$ cat src/rtl/dsp_fb_pkg.sv
// Shared widths, bunch-index sizing and the output slice/saturate helper
// for the multi-bunch charge-weighted feedback MAC.
package dsp_fb_pkg;

    localparam int CHARGE_W_DEF   = 21;
    localparam int SIGNAL_W_DEF   = 15;
    localparam int ACC_W_DEF      = 48;
    localparam int OUT_W_DEF      = 13;
    localparam int OUT_LSB_DEF    = 12;
    localparam int N_BUNCH_DEF    = 4;
    localparam int WINDOW_DEF     = 14;
    localparam int CAPTURE_AT_DEF = 1;
    localparam int CNT_W_DEF      = 8;

    // Working width of the slice helper; must cover ACC_W and OUT_W.
    localparam int SLICE_MAX_W = 64;

    typedef struct packed {
        logic [SLICE_MAX_W-1:0] val;
        logic                   sat;
    } slice_t;

    // A single-bunch table still needs a 1-bit index port.
    function automatic int idx_w(input int n);
        return (n <= 1) ? 1 : $clog2(n);
    endfunction

    // v is the already-shifted, sign-extended accumulator value. The flag
    // reports out-of-range independently of whether clamping is enabled.
    function automatic slice_t slice_sat(input logic signed [SLICE_MAX_W-1:0] v,
                                         input int unsigned out_w,
                                         input logic sat_en);
        logic signed [SLICE_MAX_W-1:0] hi;
        logic signed [SLICE_MAX_W-1:0] lo;
        slice_t r;
        hi    = (SLICE_MAX_W'(1) <<< (out_w - 1)) - SLICE_MAX_W'(1);
        lo    = ~hi;
        r.sat = (v > hi) || (v < lo);
        if (sat_en && (v > hi)) begin
            r.val = hi;
        end else if (sat_en && (v < lo)) begin
            r.val = lo;
        end else begin
            r.val = v;
        end
        return r;
    endfunction

endpackage

$ cat src/rtl/dsp_fb_corr_table.sv
// Per-bunch correction table: clear when store is low, capture S4 at the
// programmed counter value, and a registered read-out of the current bunch.
module dsp_fb_corr_table
    import dsp_fb_pkg::*;
#(
    parameter int ACC_W      = ACC_W_DEF,
    parameter int N_BUNCH    = N_BUNCH_DEF,
    parameter int IDX_W      = 2,
    parameter int CNT_W      = CNT_W_DEF,
    parameter int CAPTURE_AT = CAPTURE_AT_DEF
)(
    input  logic                    clk,
    input  logic                    rst_n,
    input  logic                    store_strb,
    input  logic [CNT_W-1:0]        cnt,
    input  logic [IDX_W-1:0]        idx,
    input  logic signed [ACC_W-1:0] s4,
    output logic signed [ACC_W-1:0] corr_q
);

    logic signed [ACC_W-1:0] table_q [N_BUNCH];
    logic signed [ACC_W-1:0] table_d [N_BUNCH];
    logic signed [ACC_W-1:0] corr_d;

    always_comb begin
        for (int i = 0; i < N_BUNCH; i++) begin
            table_d[i] = table_q[i];
        end
        if (!store_strb) begin
            for (int i = 0; i < N_BUNCH; i++) begin
                table_d[i] = '0;
            end
        end else if (cnt == CNT_W'(CAPTURE_AT)) begin
            if (int'(idx) < N_BUNCH) begin
                table_d[idx] = s4;
            end
        end
    end

    // Reads the pre-write contents, so a same-cycle capture is seen one cycle later.
    always_comb begin
        corr_d = '0;
        if (int'(idx) < N_BUNCH) begin
            corr_d = table_q[idx];
        end
    end

    always_ff @(posedge clk or negedge rst_n) begin
        if (!rst_n) begin
            for (int i = 0; i < N_BUNCH; i++) begin
                table_q[i] <= '0;
            end
            corr_q <= '0;
        end else begin
            for (int i = 0; i < N_BUNCH; i++) begin
                table_q[i] <= table_d[i];
            end
            corr_q <= corr_d;
        end
    end

endmodule

$ cat src/rtl/dsp_bunch_fb_mac.sv
// Multi-bunch charge x signal feedback MAC: six-register pipeline with a
// windowed per-bunch correction add-back and a saturating output slice.
module dsp_bunch_fb_mac
    import dsp_fb_pkg::*;
#(
    parameter int CHARGE_W   = CHARGE_W_DEF,
    parameter int SIGNAL_W   = SIGNAL_W_DEF,
    parameter int ACC_W      = ACC_W_DEF,
    parameter int OUT_W      = OUT_W_DEF,
    parameter int OUT_LSB    = OUT_LSB_DEF,
    parameter int N_BUNCH    = N_BUNCH_DEF,
    parameter int WINDOW     = WINDOW_DEF,
    parameter int CAPTURE_AT = CAPTURE_AT_DEF,
    parameter int CNT_W      = CNT_W_DEF,
    localparam int IDX_W     = idx_w(N_BUNCH)
)(
    input  logic                       clk,
    input  logic                       rst_n,
    input  logic signed [CHARGE_W-1:0] charge_in,
    input  logic signed [SIGNAL_W-1:0] signal_in,
    input  logic                       delay_en,
    input  logic                       store_strb,
    input  logic                       bunch_strb,
    input  logic                       train_strb,
    input  logic                       sat_en,
    output logic signed [OUT_W-1:0]    dsp_out,
    output logic                       sat_flag,
    output logic [IDX_W-1:0]           bunch_idx
);

    logic signed [CHARGE_W-1:0] chg_q, chg_d;
    logic signed [SIGNAL_W-1:0] sig_q, sig_d;
    logic signed [ACC_W-1:0]    s1_q, s1_d;
    logic signed [ACC_W-1:0]    s2_q, s2_d;
    logic signed [ACC_W-1:0]    s3_q, s3_d;
    logic signed [ACC_W-1:0]    s4_q, s4_d;
    logic signed [OUT_W-1:0]    dsp_q, dsp_d;
    logic                       sat_q, sat_d;
    logic [CNT_W-1:0]           cnt_q, cnt_d;
    logic [IDX_W-1:0]           idx_q, idx_d;
    logic                       bstrb_q, bstrb_d;

    logic signed [ACC_W-1:0]       corr_q;
    logic                          add;
    logic signed [SLICE_MAX_W-1:0] v_ext;
    slice_t                        sl;

    // Datapath: input regs, product, two delays, add-back, slice.
    always_comb begin
        chg_d = charge_in;
        sig_d = signal_in;
        s1_d  = ACC_W'(chg_q) * ACC_W'(sig_q);
        s2_d  = s1_q;
        s3_d  = s2_q;
        add   = delay_en && (cnt_q < CNT_W'(WINDOW));
        s4_d  = s3_q + (add ? corr_q : '0);
        v_ext = SLICE_MAX_W'(s4_q >>> OUT_LSB);
        sl    = slice_sat(v_ext, OUT_W, sat_en);
        dsp_d = sl.val[OUT_W-1:0];
        sat_d = sl.sat;
    end

    // Counter sticks at all-ones so a long gap never re-opens the window.
    always_comb begin
        bstrb_d = bunch_strb;
        if (bunch_strb) begin
            cnt_d = '0;
        end else if (cnt_q == '1) begin
            cnt_d = cnt_q;
        end else begin
            cnt_d = cnt_q + CNT_W'(1);
        end
        if (train_strb) begin
            idx_d = '0;
        end else if (bunch_strb && !bstrb_q) begin
            idx_d = (idx_q == IDX_W'(N_BUNCH - 1)) ? '0 : idx_q + IDX_W'(1);
        end else begin
            idx_d = idx_q;
        end
    end

    always_ff @(posedge clk or negedge rst_n) begin
        if (!rst_n) begin
            chg_q   <= '0;
            sig_q   <= '0;
            s1_q    <= '0;
            s2_q    <= '0;
            s3_q    <= '0;
            s4_q    <= '0;
            dsp_q   <= '0;
            sat_q   <= 1'b0;
            cnt_q   <= '0;
            idx_q   <= '0;
            bstrb_q <= 1'b0;
        end else begin
            chg_q   <= chg_d;
            sig_q   <= sig_d;
            s1_q    <= s1_d;
            s2_q    <= s2_d;
            s3_q    <= s3_d;
            s4_q    <= s4_d;
            dsp_q   <= dsp_d;
            sat_q   <= sat_d;
            cnt_q   <= cnt_d;
            idx_q   <= idx_d;
            bstrb_q <= bstrb_d;
        end
    end

    dsp_fb_corr_table #(
        .ACC_W      (ACC_W),
        .N_BUNCH    (N_BUNCH),
        .IDX_W      (IDX_W),
        .CNT_W      (CNT_W),
        .CAPTURE_AT (CAPTURE_AT)
    ) u_corr_table (
        .clk        (clk),
        .rst_n      (rst_n),
        .store_strb (store_strb),
        .cnt        (cnt_q),
        .idx        (idx_q),
        .s4         (s4_q),
        .corr_q     (corr_q)
    );

    assign dsp_out   = dsp_q;
    assign sat_flag  = sat_q;
    assign bunch_idx = idx_q;

endmodule

$ cat config.mk
export PLATFORM = asap7
export DESIGN_NAME = dsp_bunch_fb_mac
export DESIGN_NICKNAME = d
export VERILOG_FILES = /design/src/rtl/dsp_fb_pkg.sv /design/src/rtl/dsp_fb_corr_table.sv /design/src/rtl/dsp_bunch_fb_mac.sv
export SDC_FILE = /design/constraint.sdc
export NUM_CORES = 2
export LEC_CHECK = 0
export BUFFER_PORTS_ARGS = -buffer_cell BUFx3_ASAP7_75t_R
export CELL_PAD_IN_SITES_DETAIL_PLACEMENT = 0
export CELL_PAD_IN_SITES_GLOBAL_PLACEMENT = 1
export CORE_ASPECT_RATIO = 2
export CORE_UTILIZATION = 52
export CORNER = TC
export DETAILED_ROUTE_END_ITERATION = 6
export PLACE_DENSITY_LB_ADDON = 0.3
export SYNTH_ARGS = -nofsm -noshare
export SYNTH_HDL_FRONTEND = slang
export SYNTH_SLANG_ARGS = --single-unit
$ cat constraint.sdc
# times in ps, capacitances in fF
create_clock -name clk -period 1020 [get_ports clk]
set_input_delay 51 -clock clk [delete_from_list [all_inputs] [get_ports clk]]
set_output_delay 51 -clock clk [all_outputs]
set_load 3 [all_outputs]
Word-level counts from Yosys, hierarchy flattened. Index checks and enable logic that the tools add are counted. Widths: inputs -> output; s select.

Add/sub/neg operators: 3. $mul: 1. Order comparisons: 5. Equal/unequal tests: 5. Muxes and demuxes: 16. Bitwise logic cells: 1. Reductions and logical operators: 8.

Operators by type and width (count): $mux 192 (2); $bwmux 192 (1); $mux 48 (4); $bmux 48 s2 (1); $demux 48 s2 (1); $add 48x48->48 (1); $gt 36x13->1 const B (1); $lt 36x13->1 const B (1); $mul 21x15->36 (1); $mux 13 (2); $mux 8 (2); $add 8x1->8 const B (1); $eq 8x1->1 const B (1); $eq 8x8->1 const B (1); $lt 8x4->1 const B (1); $mux 2 (3); $logic_and 1x1->1 (5); $ge 3x3->1 const B (1); $lt 3x1->1 const B (1); $not 2->3 (1); $add 2x1->2 const B (1); $eq 2x2->1 const B (1); $ne 2x1->1 const B (1); $ne 2x2->1 const B (1); other kinds (3) (3).

Register bits: 457. Output and inout bits: 16. Word-level logic and storage cells: 55.

Longest topological paths before layout.
Word-level depth: 8. Depth in mapped cells: 26.

By module. From an unflattened synthesis, not the netlist that was laid out.

Cells, all modules: 4050. Area, all modules: 517.182 µm².

Modules (own cells, without submodules): dsp_bunch_fb_mac (times used 1, cells each 2774, area each 342.849 µm², sequential area each 82.260 µm²); dsp_fb_corr_table (times used 1, cells each 1276, area each 174.333 µm², sequential area each 90.979 µm²).

Worst setup path after synthesis. No wires, ideal clock.

Path kind: register to register. Start: reg sig_q[4]. End: reg s1_q[26]. Library setup time: 18.8 ps. Data arrival time: 924.9 ps. Slack: 76.3 ps. Cell stages (with the launch flop): 24. Buffers on the path: 3. Cells stage by stage: DFFASRHQNx1 BUFx2 BUFx2 BUFx2 NOR2x1 FAx1 INVx1 FAx1 INVx1 FAx1 INVx1 FAx1 FAx1 FAx1 XNOR2x2 OR3x1 OR3x1 AO21x1 AO32x1 OA211x2 OA21x2 MAJx2 MAJx2 XNOR2x2.

Word-level cells in the longest chain between the ends: 1.

RTL lines: start, declared (line dsp_bunch_fb_mac.sv:32) `logic signed [SIGNAL_W-1:0] sig_q, sig_d;`; start signal, assigned (line dsp_bunch_fb_mac.sv:97) `sig_q <= sig_d;`; $mul 21x15->36 (line dsp_bunch_fb_mac.sv:52) `s1_d = ACC_W'(chg_q) * ACC_W'(sig_q);`; via s1_d[26] (line dsp_bunch_fb_mac.sv:33) `logic signed [ACC_W-1:0] s1_q, s1_d;`; end signal, assigned (line dsp_bunch_fb_mac.sv:86) `s1_q <= '0;`; end signal, assigned (line dsp_bunch_fb_mac.sv:98) `s1_q <= s1_d;`; end, declared (line dsp_bunch_fb_mac.sv:33).

The timed path passes the listed nets, and every way through them passes these cells. A chain may end at the register's enable or synchronous reset.

Worst setup path in the final report.
Start: reg sig_q[6]. End: reg s1_q[26].

Same word-level chain as after synthesis.

==> impl_metrics.py <==
metrics = {
    "timing": {
        "maxSlewViolCount": 23,
        "rsz0062_at_grt": "false",
        "worst_slew_pin_slew_ps": 330,
        "max_clock_freq_mhz": 1030,
        "holdWs_ps": 7.84,
        "finalClockSkew_ps": 12.1,
        "postLayoutSetupSlackWorst_ps": 50.0,
        "setup_viol": 0,
        "min_period_over_period_pct": 95.1,
        "setup_tns_ps": 0,
        "finalHoldViolCount": 0,
        "max_slew_margin_pct": -3.11,
        "layout_min_cycle_time_ps": 970,
    },
    "clock_tree": {
        "postCtsHoldBufs": 116,
        "cts_root_buffer": "BUFx16f",
        "clk_pin_slew_ps": 22,
        "cts_max_path_buffers": 3,
        "cts.sinks": 457,
        "tritoncts": "done",
        "cts_setup_buffers": 0,
        "clk_latency_ps": 86,
        "cts_htree_levels": 1,
        "numCtsBuffers": 23,
    },
    "routing": {
        "firstDrtPassIters": 4,
        "ant_nets": 0,
        "wl_per_cell_um": 2.19,
        "viasPerCell": 6.96,
        "drc_errors": 0,
        "dr.first_iter.drc_count": 787,
        "routed_wl_um": 10100,
        "vias": 32200,
    },
    "global_routing": {
        "grt_pass1_wl_um": 16100,
        "grt_pass1_vias": 31200,
        "grt_use_total_pct": 11.0,
        "gr-total-overflow": 0,
        "grt_max_degree": 127,
    },
    "setup_path": {
        "path_max_fanout": 13,
        "r2r_slack_ps": 50,
        "cpMostUsedCell": "FAx1",
        "critical_path.max_stage_delay_ps": 109,
        "critPathKind": "reg -> reg",
        "cp-end-kind": "flip-flop",
        "required_ps": 1083,
        "cp.arrival_ps": 1033,
        "cp-start-kind": "flip-flop",
        "critPathLaunch": "sig_q[6]$_DFF_PN0_",
        "critical_path.top_delay_family": "adder cells",
        "r2r-start": "sig_q[6]$_DFF_PN0_",
        "path_cells": "BUFx3, BUFx3, NOR2x1, FAx1, INVx1, FAx1, INVx1, FAx1, INVx1, FAx1, INVx1, FAx1, INVx1, FAx1, XNOR2x2, OR3x1, AO21x1, AO32x1, OA211x2, OA21x2, MAJx2, MAJx2, XNOR2x2",
        "cpMaxStageDelayCell": "DFFASRHQNx1",
        "critPathBufInv": 7,
    },
    "power": {
        "p_switching_mw": 1.76,
        "power_frac_clock_pct": 10.5,
        "p_leak_nw": 368,
        "pwr-share-seq_pct": 17.8,
        "power_mw": 4.22,
        "power_frac_comb_pct": 71.7,
        "ir_drop_v": 0.00453,
        "switching_share_pct": 41.7,
        "internal_power_mw": 2.46,
        "p_per_area_nw_per_um2": 7620,
    },
    "cells_and_area": {
        "drive_gt1_share_pct": 28.2,
        "fin_cells": 4625,
        "fillerInstances": 5284,
        "antenna_cells": 0,
        "syn2layout_area_growth_pct": 8.97,
        "design_area_um2": 553,
        "register_area_um2": 173,
        "nNetsFinal": 4611,
        "multiInputGateArea_um2": 285,
        "post-route-util_pct": 57.0,
    },
    "synthesis": {
        "yosysMostFrequentCell": "INVx1",
        "synth_area_um2": 508,
        "synth_common_cells": "INVx1 (722), DFFASRHQNx1 (457), NOR2x1 (370)",
        "yosysSeqAreaShare_pct": 34.1,
        "synth_warnings": 1,
        "synth_area_leader_cell": "DFFASRHQNx1",
        "synth_top_area_share_pct": 34.1,
        "synth_ff_type": "DFFASRHQNx1",
        "synthDistinctLibCells": 44,
        "postSynthCellCount": 3798,
        "synth-seq-cells": 457,
        "ys_top_cells_by_area": "DFFASRHQNx1 (34%), FAx1 (11%), NOR2x1 (6.4%), INVx1 (6.2%), OA211x2 (6.0%)",
        "synth-async-reset-ratio_pct": 100,
        "syn_avg_cell_area_um2": 0.134,
    },
    "place": {
        "place_inst": 4468,
        "gp_congestion": 0.564,
        "place_ws_ps": 54.9,
        "io_buffers": 58,
        "dpl_cell_area_um2": 532,
        "post-dp-hpwl_um": 7770,
    },
    "job": {
        "cap_viol_max_count": 0,
    },
    "run_status": {
        "status": "finished, violations left",
        "violations": "max-slew violations",
    },
    "floorplanning": {
        "die_h_um": 46.2,
        "initial_utilization_pct": 52.3,
        "fp.dieW_um": 24.1,
        "core_area_um2": 970,
        "fp-row-count": 163,
        "die-area_um2": 1110,
        "ioPinCount": 59,
    },
    "hold_path": {
        "hp-start": "sat_en",
        "worstHoldPathType": "in -> reg",
    },
}
per-layer routing:
| metal | up-vias | wire (um) | GRT usage (%) |
|---|---|---|---|
| M1 | 11800 | - | - |
| M2 | 19100 | 2900 | 20.1 |
| M3 | 1175 | 6560 | 29.7 |
| M4 | 100 | 485 | 0.786 |
| M5 | 0 | 177 | 1.60 |
| M6 | 0 | 0 | 0 |
| M7 | - | 0 | 0 |
power groups by stage:
| stage | sequential (mW) | clock (mW) | combinational [mW] |
|---|---|---|---|
| after global routing | 0.757 | 0.463 | 3.18 |
| after detailed placement | 0.761 | 0 | 3.03 |
| after global placement | 0.760 | 0 | 3.02 |
| after floorplan | 0.703 | 0 | 2.81 |
| final | 0.750 | 0.443 | 3.02 |
| after CTS | 0.750 | 0.449 | 3.04 |
cell families after synthesis:
group	after synthesis	share of synthesized area, %
AND/OR/NAND/NOR	1090	19.2
buffers and inverters	966	9.79
AO/OA/AOI/OAI	659	15.1
flip-flops	457	34.1
adder cells (fa/ha/maj)	363	13.5
XOR/XNOR	262	8.29
other	1	0.00862
final timing paths:
path / cells after the start / to
min reg2reg: 1 / s3_q[32]$_DFF_PN0_
min in group asynchronous: 3 / s4_q[6]$_DFF_PN0_
max reg2reg: 23 / s1_q[26]$_DFF_PN0_
max: 23 / s1_q[26]$_DFF_PN0_
max in group asynchronous: 5 / u_corr_table.table_q[141]$_DFFE_PN0P_
min: 4 / dsp_out[12]$_DFF_PN0_
cell type report:
type	instances	area share (%)
Multi-Input combinational cell	2374	51.5
Clock buffer	33	2.07
Clock inverter	8	0.269
Tap cell	326	1.72
Tie cell	457	3.61
Timing Repair Buffer	248	3.83
Sequential cell	457	31.3
Inverter	722	5.72
worst register-to-register path, stage by stage (launching register included):
cell and delay [ps]:
DFFASRHQNx1 109, BUFx3 48, BUFx3 42, NOR2x1 28, FAx1 50, INVx1 22
FAx1 44, INVx1 19, FAx1 45, INVx1 23, FAx1 45, INVx1 20
FAx1 39, INVx1 17, FAx1 97, XNOR2x2 49, OR3x1 30, AO21x1 26
AO32x1 31, OA211x2 38, OA21x2 32, MAJx2 32, MAJx2 29, XNOR2x2 29
cell usage in the layout, fill, tap and decap left out, types with 9 or more instances in the layout:
cell         count
AND5x1          16
BUFx6f          14
BUFx2          116
AND4x1          34
NAND2x1        284
OAI22x1          9
TIEHIx1        457
FAx1           285
AO32x1          12
XOR2x2          97
OR4x1           22
BUFx3          116
NOR2x1         370
AND2x2          77
AND3x1          81
AO21x1         136
BUFx24          20
OA31x2          14
OR3x1           52
OA211x2        261
OR2x2          142
OA22x2          10
OAI21x1         83
OA21x2          57
DFFASRHQNx1    457
AOI21x1         33
MAJx2           78
INVx1          720
XNOR2x2        162
sequential cells by signal, indices dropped and copies added (netlist names):
register / flops
u_corr_table.table_q: 192
s4_q: 48
u_corr_table.corr_q: 48
s1_q: 36
s2_q: 36
s3_q: 36
chg_q: 21
sig_q: 15
dsp_out: 13
cnt_q: 8
bunch_idx: 2
bstrb_q: 1
sat_flag: 1
Power figures use the tool's default switching activity.
